<file path="src/rtl/uart_tx_arbiter_if.sv">
// Requester/TX-FIFO bundle for uart_tx_arbiter.
// master: arbiter side, slave: requesters + FIFO.
interface uart_tx_arbiter_if #(
    parameter int NumReq       = 2,
    parameter int DataBitsSize = 8
);
    logic [NumReq-1:0]              req_valid;
    logic [NumReq*DataBitsSize-1:0] req_data;
    logic [NumReq-1:0]              req_last;
    logic [NumReq-1:0]              req_ready;
    logic                           fifo_full;
    logic                           fifo_write_req;
    logic [DataBitsSize-1:0]        fifo_data;
    logic [NumReq-1:0]              grant;
    logic                           busy;

    modport master (
        input  req_valid, req_data, req_last, fifo_full,
        output req_ready, fifo_write_req, fifo_data,
        output grant, busy
    );

    modport slave (
        output req_valid, req_data, req_last, fifo_full,
        input  req_ready, fifo_write_req, fifo_data,
        input  grant, busy
    );
endinterface

</file>
<file path="src/rtl/uart_tx_arbiter.sv">
// Round-robin, burst-locked arbiter sharing one TX FIFO write port.
// Ports: clk, rst_n (async low), bus (uart_tx_arbiter_if.master).
module uart_tx_arbiter #(
    parameter int NumReq       = 2,
    parameter int DataBitsSize = 8,
    parameter int MaxBurst     = 16,
    parameter int IdleTimeout  = 8
) (
    input  logic              clk,
    input  logic              rst_n,
    uart_tx_arbiter_if.master bus
);
    localparam int PW = (NumReq > 1) ? $clog2(NumReq) : 1;
    localparam int BW = $clog2(MaxBurst + 1);
    localparam int IW = $clog2(IdleTimeout + 1);

    localparam logic [PW-1:0] RrInit   = PW'(NumReq - 1);
    localparam logic [BW-1:0] BurstEnd = BW'(MaxBurst - 1);
    localparam logic [IW-1:0] IdleEnd  = IW'(IdleTimeout - 1);

    typedef enum logic [0:0] {
        S_IDLE,
        S_BURST
    } state_t;

    state_t              r_state;
    state_t              w_state_nxt;
    logic [PW-1:0]       r_owner;
    logic [PW-1:0]       w_owner_nxt;
    logic [PW-1:0]       r_rr_ptr;
    logic [PW-1:0]       w_rr_nxt;
    logic [NumReq-1:0]   r_grant;
    logic [NumReq-1:0]   w_grant_nxt;
    logic [BW-1:0]       r_burst_cnt;
    logic [BW-1:0]       w_burst_nxt;
    logic [IW-1:0]       r_idle_cnt;
    logic [IW-1:0]       w_idle_nxt;

    logic                w_any;
    logic [PW-1:0]       w_pick;
    logic                w_own_valid;
    logic                w_own_last;
    logic [DataBitsSize-1:0] w_own_data;
    logic                w_beat;
    logic                w_exit;

    // Nearest valid requester strictly after rr_ptr, wrapping.
    always_comb begin
        int            idx;
        logic [PW-1:0] sel;
        w_any  = 1'b0;
        w_pick = r_rr_ptr;
        idx    = 0;
        sel    = '0;
        for (int k = 1; k <= NumReq; k++) begin
            idx = int'(r_rr_ptr) + k;
            if (idx >= NumReq) begin
                idx = idx - NumReq;
            end
            sel = idx[PW-1:0];
            if (!w_any && bus.req_valid[sel]) begin
                w_any  = 1'b1;
                w_pick = sel;
            end
        end
    end

    // Owner's slice of the request bundle.
    always_comb begin
        w_own_valid = 1'b0;
        w_own_last  = 1'b0;
        w_own_data  = '0;
        for (int i = 0; i < NumReq; i++) begin
            if (r_owner == PW'(i)) begin
                w_own_valid = bus.req_valid[i];
                w_own_last  = bus.req_last[i];
                w_own_data  =
                    bus.req_data[i*DataBitsSize +: DataBitsSize];
            end
        end
    end

    // Full is sampled in the same cycle, so no write ever hits a full FIFO.
    assign w_beat = (r_state == S_BURST) && w_own_valid &&
                    !bus.fifo_full;

    assign bus.busy           = (r_state == S_BURST);
    assign bus.grant          = r_grant;
    assign bus.fifo_write_req = w_beat;
    assign bus.fifo_data      = w_beat ? w_own_data : '0;
    assign bus.req_ready      =
        ((r_state == S_BURST) && !bus.fifo_full) ? r_grant : '0;

    always_comb begin
        w_state_nxt = r_state;
        w_owner_nxt = r_owner;
        w_rr_nxt    = r_rr_ptr;
        w_grant_nxt = r_grant;
        w_burst_nxt = r_burst_cnt;
        w_idle_nxt  = r_idle_cnt;
        w_exit      = 1'b0;
        unique case (r_state)
            S_IDLE: begin
                if (w_any) begin
                    w_state_nxt = S_BURST;
                    w_owner_nxt = w_pick;
                    w_grant_nxt = NumReq'(1) << w_pick;
                    w_burst_nxt = '0;
                    w_idle_nxt  = '0;
                end
            end
            S_BURST: begin
                if (w_beat) begin
                    w_idle_nxt = '0;
                    // last and MaxBurst on one beat give a single exit
                    if (w_own_last || r_burst_cnt == BurstEnd) begin
                        w_exit = 1'b1;
                    end else begin
                        w_burst_nxt = r_burst_cnt + 1'b1;
                    end
                end else if (!w_own_valid) begin
                    if (r_idle_cnt == IdleEnd) begin
                        w_exit = 1'b1;
                    end else begin
                        w_idle_nxt = r_idle_cnt + 1'b1;
                    end
                end else begin
                    // stalled on full: owner is still active
                    w_idle_nxt = '0;
                end
                if (w_exit) begin
                    w_state_nxt = S_IDLE;
                    w_rr_nxt    = r_owner;
                    w_grant_nxt = '0;
                    w_burst_nxt = '0;
                    w_idle_nxt  = '0;
                end
            end
            default: begin
                w_state_nxt = S_IDLE;
            end
        endcase
    end

    always_ff @(posedge clk or negedge rst_n) begin
        if (!rst_n) begin
            r_state     <= S_IDLE;
            r_owner     <= '0;
            r_rr_ptr    <= RrInit;
            r_grant     <= '0;
            r_burst_cnt <= '0;
            r_idle_cnt  <= '0;
        end else begin
            r_state     <= w_state_nxt;
            r_owner     <= w_owner_nxt;
            r_rr_ptr    <= w_rr_nxt;
            r_grant     <= w_grant_nxt;
            r_burst_cnt <= w_burst_nxt;
            r_idle_cnt  <= w_idle_nxt;
        end
    end
endmodule
</file>
<file path="src/flat_wrapper.sv">
// flat-port wrapper written by rule: the top's interface ports become plain ports
module uart_tx_arbiter_flat 
#(
    parameter int NumReq       = 2,
    parameter int DataBitsSize = 8,
    parameter int MaxBurst     = 16,
    parameter int IdleTimeout  = 8
)
  (clk, rst_n, bus_req_valid, bus_req_data, bus_req_last, bus_fifo_full, bus_req_ready, bus_fifo_write_req, bus_fifo_data, bus_grant, bus_busy);
  uart_tx_arbiter_if #(.NumReq(NumReq), .DataBitsSize(DataBitsSize)) bus_i ();
  input  logic clk;
  input  logic rst_n;
  input wire logic [$bits(bus_i.req_valid)-1:0] bus_req_valid;
  input wire logic [$bits(bus_i.req_data)-1:0] bus_req_data;
  input wire logic [$bits(bus_i.req_last)-1:0] bus_req_last;
  input wire logic [$bits(bus_i.fifo_full)-1:0] bus_fifo_full;
  output wire logic [$bits(bus_i.req_ready)-1:0] bus_req_ready;
  output wire logic [$bits(bus_i.fifo_write_req)-1:0] bus_fifo_write_req;
  output wire logic [$bits(bus_i.fifo_data)-1:0] bus_fifo_data;
  output wire logic [$bits(bus_i.grant)-1:0] bus_grant;
  output wire logic [$bits(bus_i.busy)-1:0] bus_busy;
  assign bus_i.req_valid = bus_req_valid;
  assign bus_i.req_data = bus_req_data;
  assign bus_i.req_last = bus_req_last;
  assign bus_i.fifo_full = bus_fifo_full;
  assign bus_req_ready = bus_i.req_ready;
  assign bus_fifo_write_req = bus_i.fifo_write_req;
  assign bus_fifo_data = bus_i.fifo_data;
  assign bus_grant = bus_i.grant;
  assign bus_busy = bus_i.busy;
  uart_tx_arbiter #(.NumReq(NumReq), .DataBitsSize(DataBitsSize), .MaxBurst(MaxBurst), .IdleTimeout(IdleTimeout)) u_core (.clk(clk), .rst_n(rst_n), .bus(bus_i));
endmodule
</file>
<file path="config.mk">
export PLATFORM = asap7
export DESIGN_NAME = uart_tx_arbiter_flat
export DESIGN_NICKNAME = d
export VERILOG_FILES = /design/src/rtl/uart_tx_arbiter_if.sv /design/src/rtl/uart_tx_arbiter.sv /design/src/flat_wrapper.sv
export SDC_FILE = /design/constraint.sdc
export NUM_CORES = 1
export LEC_CHECK = 0
export ABC_AREA = 1
export BUFFER_PORTS_ARGS = -buffer_cell BUFx4_ASAP7_75t_R
export CORE_MARGIN = 2
export CORE_UTILIZATION = 52
export CORNER = WC
export CTS_CLUSTER_DIAMETER = 30
export CTS_CLUSTER_SIZE = 12
export DETAILED_ROUTE_END_ITERATION = 8
export PLACE_DENSITY = 0.89
export SKIP_CTS_REPAIR_TIMING = 1
export SKIP_LAST_GASP = 1
export SLEW_MARGIN = 20
export SYNTH_ARGS = -nofsm -noshare
export SYNTH_HDL_FRONTEND = slang
export SYNTH_SLANG_ARGS = --single-unit
</file>
<file path="constraint.sdc">
# times in ps, capacitances in fF
create_clock -name clk -period 1126 [get_ports clk]
set_clock_uncertainty 20 [all_clocks]
set_input_delay 225.2 -clock clk [delete_from_list [all_inputs] [get_ports clk]]
set_output_delay 225.2 -clock clk [all_outputs]
set_load 1 [all_outputs]
</file>
Word level (Yosys, flattened, before mapping):

Cells that the tools add are included.
Widths: inputs -> output; s select.

* $add $sub $neg: 6
* order comparisons: 4
* eq/ne operators: 7
* shift operators: 1
* mux-type cells: 37
* bitwise operators: 1
* reduce and logical (&&, ||, !) cells: 12

Operators with widths (count)
* $mux 4: 5
* $mux 5: 4
* $mux 1: 19
* $mux 8: 2
* $pmux 5 s2: 1
* $pmux 4 s2: 1
* $reduce_and 2->1: 4
* $mux 2: 3
* $ne 3x3->1 const B: 2
* $add 5x1->5 const B: 1
* $eq 5x4->1 const B: 1
* $ne 5x5->1 const B: 1
* $add 4x1->4 const B: 1
* $eq 4x3->1 const B: 1
* $logic_and 1x1->1: 4
* $lt 1x2->1 const B: 2
* $pmux 2 s2: 1
* $add 1x2->3 const B: 1
* $ge 3x2->1 const B: 1
* $reduce_and 3->1: 1
* $add 1x1->2 const B: 1
* $ge 2x2->1 const B: 1
* $logic_not 1->1: 2
* $ne 2x1->1 const B: 1
* other kinds (6): 7

* register bits after elaboration: 14
* input bits: 23
* output and inout bits: 14
* logic and storage cells: 74

Depth between registers and ports, before layout:

Gate-level depths: netlist (run 1).

* word-level depth: 12
* depth in mapped cells: 8
* depth with buffers taken out: 8

Worst setup path after synthesis (run 1):

No wires, ideal clock.

* kind: input to output
* from: input port bus_req_valid[1]
* to: output port bus_fifo_data[0]
* data arrival time: 398.5 ps
* data required time: 880.8 ps
* path slack: 482.3 ps
* stages on the path: 6
* path buffers: 1
* cells stage by stage: INVx2 OAI21x1 NAND2x2 INVx2 BUFx3 AND2x2

* cells in the longest elaborated chain, start to end: 4

RTL lines
* start: declaration: RTL line flat_wrapper.sv:13 `input wire logic [$bits(bus_i.req_valid)-1:0] bus_req_valid;`
* $mux 1: RTL line uart_tx_arbiter.sv:74 `if (r_owner == PW'(i)) begin`
* $logic_and 1x1->1 (2 in series): RTL line uart_tx_arbiter.sv:84 `assign w_beat = (r_state == S_BURST) && w_own_valid &&`
* net bus_fifo_write_req: RTL line flat_wrapper.sv:18 `output wire logic [$bits(bus_i.fifo_write_req)-1:0] bus_fifo_write_req;`
* $mux 8: RTL line uart_tx_arbiter.sv:90 `assign bus.fifo_data = w_beat ? w_own_data : '0;`
* end: declaration: RTL line flat_wrapper.sv:19 `output wire logic [$bits(bus_i.fifo_data)-1:0] bus_fifo_data;`

The timed path passes the listed nets, and every way through them passes these cells.

Final worst setup path (run 1):

* from: register u_core.r_owner
* to: output port bus_fifo_data[0]

* cells in the longest elaborated chain, start to end: 4
* elaborated cells between the ends (all ways): 5
* classes of those cells: mux: 3; reduce/logical: 2

RTL lines
* start: declaration: RTL line uart_tx_arbiter.sv:28 `logic [PW-1:0] r_owner;`
* start signal: assignment: RTL line uart_tx_arbiter.sv:155 `r_owner <= w_owner_nxt;`
* $mux 1: RTL line uart_tx_arbiter.sv:74
* $logic_and 1x1->1 (2 in series): RTL line uart_tx_arbiter.sv:84
* $mux 8 *: RTL line uart_tx_arbiter.sv:90

Every way passes the cells marked *; elsewhere a longest branch is shown, timed or not.

==> results of run 1 <==
-- worst max-delay path: cells and delay by family, from the launching register on --
kind | cells | cell delay, ps
flip-flops | 1 | 179
AO/OA/AOI/OAI | 1 | 49
buffers and inverters | 2 | 75
AND/OR/NAND/NOR | 3 | 127
-- state kept, by name, summed over array words and instances, names as in the netlist --
register,count
u_core.bus.busy,1
u_core.r_owner,1
u_core.r_idle_cnt,4
u_core.r_rr_ptr,1
u_core.r_burst_cnt,5
u_core.bus.grant,2
-- worst paths after layout --
check	from	end	slack [ps]
worst min register to register	u_core.r_burst_cnt[4]$_DFFE_PN0P_	u_core.r_burst_cnt[4]$_DFFE_PN0P_	78
worst min-delay path	u_core.r_burst_cnt[4]$_DFFE_PN0P_	u_core.r_burst_cnt[4]$_DFFE_PN0P_	78
worst max-delay path	u_core.r_owner$_DFFE_PN0P_	bus_fifo_data[0]	385
max in group asynchronous	rst_n	u_core.r_rr_ptr$_DFFE_PN1P_	899
min in group asynchronous	rst_n	u_core.r_owner$_DFFE_PN0P_	141
worst max register to register	u_core.r_owner$_DFFE_PN0P_	u_core.r_burst_cnt[4]$_DFFE_PN0P_	597
-- kinds of logic after synthesis --
| group | share of synthesized area [%] |
|---|---|
| AOI/OAI and AO/OA | 22.1 |
| and+or+nand+nor | 31.5 |
| buffers and inverters | 9.65 |
| xor gates and xnor gates | 3.03 |
| DFF | 33.5 |
| other | 0.276 |
-- where the power goes --
| group | switching [W] | internal (W) |
|---|---|---|
| clock network | 0.00000369 | 0.00000446 |
| registers | 0.00000622 | 0.0000171 |
| logic | 0.0000198 | 0.0000229 |
| total | 0.0000297 | 0.0000444 |
-- area by class of cell --
type / count / area, sq um
clock buffers: 4 / 0.394
fillers: 156 / 6.90
inverters: 19 / 1.01
multi-input cells: 87 / 8.98
flip-flops and latches: 14 / 5.31
well taps: 38 / 1.11
tie cells: 14 / 0.612
repair buffers: 36 / 3.67
-- placed cells by master, fill, tap and decap left out, drive strengths merged, types with 2 or more instances in the layout --
master | Yosys | routed
AND2 | 24 | 24
AO21 | 13 | 13
AO32 | 2 | 2
AOI21 | 9 | 9
BUF | 5 | 40
DFFASRHQN | 14 | 14
INV | 19 | 19
NAND2 | 9 | 9
NAND3 | 5 | 5
NOR2 | 11 | 11
OA21 | 2 | 2
OAI21 | 4 | 4
TIEHI | 1 | 14
XOR2 | 2 | 2
-- through the flow --
step,hold slack (ps),instance area [sq um],power (W)
3_5_place_dp,78.8,20.7,0.0000668
2_1_floorplan,74.4,16.4,0.0000584
3_3_place_gp,77.5,20.7,0.0000660
6_report,77.5,21.1,0.0000744
4_1_cts,78.0,21.1,0.0000749
5_1_grt,80.6,21.1,0.0000775
-- layer usage --
layer / part of all wire, % / vias up / wire [um]
M5: 8.2 / 0 / 28
M7: 0 / - / 0
M2: 31 / 636 / 105
M3: 54 / 71 / 184
M6: 0 / 0 / 0
M4: 7.0 / 29 / 24
M1: - / 480 / -
-- cells in the mapped netlist, drive strengths merged --
cell       count  area (sq um)
AND3           1        0.0875
NAND2          9         0.904
AND2          24          2.10
OAI21          4         0.467
OA211          1         0.117
TIEHI          1        0.0437
AO21          13          1.14
OAI22          1         0.146
OR2            1        0.0875
NAND3          5         0.802
DFFASRHQN     14          5.31
OA21           2         0.204
XOR2           2         0.321
BUF            5         0.525
AO32           2         0.233
AOI21          9          1.05
AO22           1         0.146
XNOR2          1         0.160
INV           19          1.01
NOR2          11          1.02
==> impl_metrics.tcl, run 1 <==
set metrics [dict create \
    cts-htree-levels 1 \
    syn_inst 126 \
    drt_iter0_markers 17 \
    clk_pin_slew_ps 40 \
    routed_via_density 5.74 \
    portBuffers 36 \
    num_rows 19 \
    outcome "complete, no violations" \
    dp_hpwl_um 301 \
    cts.path.max_buffers 2 \
    antenna_cells 0 \
    slew_violations 0 \
    cp_max_fo 13 \
    final_antenna_net_count 0 \
    cts_tree "done" \
    worst_pin_slew_ps 222 \
    grt_pass1_wl_um 560 \
    final-instance-count-excl-fill 212 \
    required_ps 881 \
    die_w_um 9.52 \
    grt_max_degree 15 \
    initial_utilization_pct 56.7 \
    grt_pass1_vias 1204 \
    power_leakage_nw 249 \
    final_hold_viol_count 0 \
    dp.cells 208 \
    period_needed_ps 741 \
    arrival_ps 496 \
    startpoint_type "register" \
    maxCapViolCount 0 \
    yosysSeqAreaShare_pct 33.5 \
    grt_usage_pct 4.78 \
    clk_latency_ps 62 \
    cp_slowest_cell "DFFASRHQNx1" \
    m2_usage_pct 8.63 \
    rsz0062_at_grt "no" \
    fmax_ghz 1.35 \
    routed_wl_um 343 \
    post-route-period-util_pct 65.8 \
    grt_overflow 0 \
    crit_chain "NAND2x2, OAI21x1, NAND2x2, INVx2, AND2x2, BUFx4" \
    wire_per_inst_um 1.62 \
    syn_area_per_cell_sq_um 0.126 \
    critPathMostFrequentCell "NAND2x2" \
    drive_above_1_share_pct 46.0 \
    yosys_warnings 1 \
    finalWeightedCongestion 0.514 \
    power_density_nw_per_um2 3530 \
    cts_made_buffers 3 \
    critical_path_class "register to output port" \
    num_vias 1216 \
    timing.slew.headroom_pct 30.7 \
    endpoint_kind "output port" \
    remaining_drc_errors 0 \
    setup_tns_ps 0 \
    clock_sinks 14 \
    ir_worst_vdd_v 0.00247 \
    pre_cts_ws_ps 396 \
    clockRootBuffer "BUFx2" \
    setup_viol 0 \
    worstHoldPathType "register to register" \
    drt_pre_antenna_iters 3 \
    area_growth_pct 32.9 \
    hold_depth 1 \
    m4_usage_pct 1.63 \
    core_area_sq_um 28.0 \
    ys_ff_latch 14 \
    fin_ws_ps 385 \
    busiest_layer "M3" \
    yosysUniqueCellTypes 28 \
    use_m3_pct 10.6 \
    netlist_area_sq_um 15.9 \
    die_height_um 9.52 \
    ios 37 \
    fin_util_pct 75.4 \
    slowest_delay_ps 179 \
    die-area_sq_um 90.7 \
    finalNetCount 198 \
    worstRegToRegCells 7 \
]
(Power assumes the default switching activity.)
==> run 2: changes to the inputs <==
Settings changed: CORE_UTILIZATION 52 to 47, PLACE_DENSITY 0.89 to 0.85.
Clock period 1126 ps to 606 ps, I/O delays scaled along.
==> impl_metrics.tcl, run 2 (same netlist as run 1, synthesis figures left out) <==
set metrics [dict create \
    cts.path.max_buffers 2 \
    area_growth_pct 33.7 \
    drt_pre_antenna_iters 2 \
    routed_via_density 5.67 \
    dp_hpwl_um 308 \
    setup_viol 0 \
    largest_register "u_core.r_burst_cnt" \
    drive_above_1_share_pct 46.3 \
    post-route-period-util_pct 92.2 \
    grt_overflow 0 \
    ios 37 \
    fillers 175 \
    cp_slowest_cell "DFFASRHQNx1" \
    remaining_drc_errors 0 \
    p_comb_share_pct 59.8 \
    setup_tns_ps 0 \
    outcome "complete, no violations" \
    cp_max_fo 11 \
    ir_worst_vdd_v 0.00415 \
    final_antenna_net_count 0 \
    seqCellArea_sq_um 5.31 \
    finalWeightedCongestion 0.487 \
    routed_wl_um 351 \
    worst_pin_slew_ps 115 \
    required_ps 465 \
    clockRootBuffer "BUFx2" \
    num_vias 1219 \
    maxCapViolCount 0 \
    final_hold_viol_count 0 \
    period_needed_ps 559 \
    cts-htree-levels 1 \
    power_leakage_nw 250 \
    multiInputGateArea_sq_um 8.98 \
    die-area_sq_um 96.2 \
    switching_share_pct 40.3 \
    timing.slew.headroom_pct 64.1 \
    worstHoldPathType "primary input to asynchronous set/reset pin" \
    initial_utilization_pct 51.3 \
    crit_chain "NOR2x1, NAND2x2, INVx2, AND2x2, BUFx4" \
    critical_path_class "register to output port" \
    slowest_delay_ps 134 \
    design_area_sq_um 21.2 \
    grt_pass1_vias 1267 \
    cts_tree "done" \
    drt_iter0_markers 22 \
    fmax_ghz 1.79 \
    endpoint_kind "output port" \
    final_common_cell "BUFx4" \
    antenna_cells 0 \
    num_rows 20 \
    portBuffers 36 \
    startpoint_type "register" \
    place_area_sq_um 20.8 \
    pwr-share-seq_pct 29.2 \
    arrival_ps 418 \
    clk_latency_ps 61 \
    switchingPower_w 0.0000558 \
    power_density_nw_per_um2 6520 \
    clk_pin_slew_ps 41 \
    grt_pass1_wl_um 583 \
    grt_usage_pct 4.57 \
    cts_made_buffers 3 \
    rsz0062_at_grt "no" \
    die_w_um 9.81 \
    grt_max_degree 15 \
    intPower_w 0.0000822 \
    die_height_um 9.81 \
    wire_per_inst_um 1.63 \
    finalNetCount 199 \
    mostFrequentLayoutCells "BUFx4, AND2x2, INVx1, DFFASRHQNx1, TIEHIx1" \
    largest_register_ffs 5 \
    clock_sinks 14 \
    power_frac_clock_pct 11.0 \
    slew_violations 0 \
    core_area_sq_um 30.9 \
]
run 2: cell count changes in the layout (fill, tap and decap cells not counted):
cell / change
BUFx2: +1
run 2: power by group through the flow:
stage	clock network (W)	logic (W)	registers, W
after floorplan	0	0.0000690	0.0000393
after global placement	0	0.0000815	0.0000406
after detailed placement	0	0.0000832	0.0000410
after CTS	0.0000154	0.0000833	0.0000404
after global routing	0.0000163	0.0000871	0.0000410
final	0.0000152	0.0000827	0.0000404
run 2: metal layers:
metal	global-route usage, %	routed length, um
M3	10.0	186
M2	8.42	113
M7	0	0
M5	1.94	24
M4	1.66	27
M6	0	0
run 2: path summary, 6_finish.rpt:
| kind | to | slack, ps | from | depth (start not counted) |
|---|---|---|---|---|
| max | bus_fifo_data[2] | 47 | u_core.bus.busy$_DFF_PN0_ | 5 |
| min | u_core.r_owner$_DFFE_PN0P_ | 38 | rst_n | 1 |
| max reg2reg | u_core.r_burst_cnt[4]$_DFFE_PN0P_ | 144 | u_core.r_owner$_DFFE_PN0P_ | 7 |
| min reg2reg | u_core.r_burst_cnt[4]$_DFFE_PN0P_ | 81 | u_core.r_burst_cnt[4]$_DFFE_PN0P_ | 1 |
| max in group asynchronous | u_core.r_rr_ptr$_DFFE_PN1P_ | 485 | rst_n | 1 |
| min in group clk | u_core.r_burst_cnt[4]$_DFFE_PN0P_ | 81 | u_core.r_burst_cnt[4]$_DFFE_PN0P_ | 1 |
run 2: through the flow:
stage	worst slack [ps]	util, %	total power (W)	hold WS, ps	instances
floorplan	160	-	0.000108	58.4	139
global placement	98.8	67.4	0.000122	77.3	211
detailed placement	94.5	67.4	0.000124	81.7	211
CTS	44.8	68.6	0.000139	39.0	215
global route	27.5	68.6	0.000144	33.4	215
finish	47.1	68.6	0.000138	38.1	215
run 2: layout make-up:
cell class,instances,share of cell area (%)
clock buffer,4,1.86
tap,40,5.50
inverter,19,4.74
multi-input combinational,87,42.3
timing repair buffer,37,17.7
sequential,14,25.0
tie,14,2.89
run 2: critical path, delay by kind of cell (launching register included):
kind | cells | cell delay [ps]
buffers and inverters | 2 | 76
flip-flops | 1 | 134
AND/OR/NAND/NOR | 3 | 144
==> run 3: changes to the inputs <==
Settings changed: PLACE_DENSITY 0.85 to default, PLACE_DENSITY_LB_ADDON from default to 0.15.
==> impl_metrics.tcl, run 3 (same netlist as run 1, synthesis figures left out) <==
set metrics [dict create \
    worstHoldPathType "primary input to asynchronous set/reset pin" \
    grt_max_degree 15 \
    clock_sinks 14 \
    clockRootBuffer "BUFx2" \
    largest_register_ffs 5 \
    maxCapViolCount 0 \
    clk_pin_slew_ps 40 \
    startpoint_type "register" \
    remaining_drc_errors 0 \
    final_common_cell "BUFx4" \
    worst_r2r_endpoint "u_core.r_burst_cnt[4]$_DFFE_PN0P_" \
    required_ps 465 \
    worstRegToRegCells 7 \
    drt_pre_antenna_iters 3 \
    grt_pass1_vias 1097 \
    portBuffers 36 \
    r2r-start "u_core.r_owner$_DFFE_PN0P_" \
    wire_per_inst_um 1.56 \
    final_hold_viol_count 0 \
    antenna_cells 0 \
    die-area_sq_um 96.2 \
    setup_tns_ps 0 \
    drt_iter0_markers 9 \
    switching_share_pct 40.1 \
    cts.path.max_buffers 2 \
    finalWeightedCongestion 0.476 \
    die_height_um 9.81 \
    largest_register "u_core.r_burst_cnt" \
    die_w_um 9.81 \
    slew_violations 0 \
    drive_above_1_share_pct 46.3 \
    crit_end "bus_fifo_data[1]" \
    arrival_ps 414 \
    worst_pin_slew_ps 111 \
    ir_worst_vdd_v 0.00433 \
    cts-htree-levels 1 \
    intPower_w 0.0000822 \
    whs_ps 37.7 \
    fmax_ghz 1.80 \
    core_area_sq_um 30.9 \
    post-route-period-util_pct 91.6 \
    mostFrequentLayoutCells "BUFx4, AND2x2, INVx1, DFFASRHQNx1, TIEHIx1" \
    setup_viol 0 \
    finalNetCount 199 \
    clk_latency_ps 63 \
    timing.slew.headroom_pct 65.4 \
    startpoint "u_core.bus.busy$_DFF_PN0_" \
    p_comb_share_pct 59.9 \
    initial_utilization_pct 51.3 \
    power_density_nw_per_um2 6490 \
    final_antenna_net_count 0 \
    power_leakage_nw 250 \
    num_vias 1173 \
    outcome "complete, no violations" \
    period_needed_ps 555 \
    cts_tree "done" \
    power_frac_clock_pct 11.0 \
    pwr-share-seq_pct 29.1 \
    grt_pass1_wl_um 539 \
    endpoint_kind "output port" \
    grt_overflow 0 \
    rrSetupSlack_ps 139 \
    num_rows 20 \
    routed_via_density 5.46 \
    rsz0062_at_grt "no" \
    critical_path_class "register to output port" \
    switchingPower_w 0.0000552 \
    cp_max_fo 11 \
    area_growth_pct 33.7 \
    ios 37 \
    grt_usage_pct 4.24 \
    dp_hpwl_um 290 \
    routed_wl_um 336 \
    cts_made_buffers 3 \
]
## run 3: cell counts in the layout (fill, tap and decap cells not counted)
Identical to the previous run, type by type.
## run 3: cell type report
class                           instances  area, sq um
Tie cell                               14        0.612
Inverter                               19         1.01
Sequential cell                        14         5.31
Fill cell                             166         9.70
Multi-Input combinational cell         87         8.98
Timing Repair Buffer                   37         3.75
Tap cell                               40         1.17
Clock buffer                            4        0.394
## run 3: through the flow
step	cell area [sq um]	setup WS [ps]	std cells	util, %	power (W)
2_1_floorplan	16.4	160	139	-	0.000108
3_3_place_gp	20.8	99.0	211	67.4	0.000122
3_5_place_dp	20.8	93.7	211	67.4	0.000124
4_1_cts	21.2	47.7	215	68.6	0.000139
5_1_grt	21.2	32.0	215	68.6	0.000144
6_report	21.2	50.9	215	68.6	0.000138
## run 3: critical path, stage by stage, from the launching register on
cell and delay (ps):
DFFASRHQNx1 133, NOR2x1 64, NAND2x2 38, INVx2 36, AND2x2 40, BUFx4 39
## run 3: worst min path at each step
| stage | from | slack [ps] | end |
|---|---|---|---|
| after floorplan | rst_n | 58 | u_core.r_rr_ptr$_DFFE_PN1P_ |
| final | rst_n | 38 | u_core.r_idle_cnt[2]$_DFFE_PN0P_ |
| after detailed placement | u_core.r_burst_cnt[0]$_DFFE_PN0P_ | 83 | u_core.r_burst_cnt[0]$_DFFE_PN0P_ |
| after CTS | rst_n | 37 | u_core.r_idle_cnt[1]$_DFFE_PN0P_ |
| after global placement | u_core.r_burst_cnt[4]$_DFFE_PN0P_ | 79 | u_core.r_burst_cnt[4]$_DFFE_PN0P_ |
| after global routing | rst_n | 33 | u_core.r_idle_cnt[2]$_DFFE_PN0P_ |
## run 3: per-layer routing
metal  wire length [um]  part of all wire, %  vias to the layer above  global-route usage, %
M3                  158                   47                       68                   8.28
M5                   13                  3.9                        0                   1.31
M2                  134                   40                      601                   9.33
M4                   29                  8.6                       22                   1.70
M1                    -                    -                      482                      -
M6                    0                    0                        0                      0
M7                    0                    0                        -                      0
## run 3: power groups by stage
stage	logic, W	registers (W)	clock network (W)
2_1_floorplan	0.0000690	0.0000393	0
3_3_place_gp	0.0000816	0.0000405	0
3_5_place_dp	0.0000829	0.0000408	0
4_1_cts	0.0000832	0.0000402	0.0000156
5_1_grt	0.0000868	0.0000408	0.0000163
6_report	0.0000824	0.0000401	0.0000151
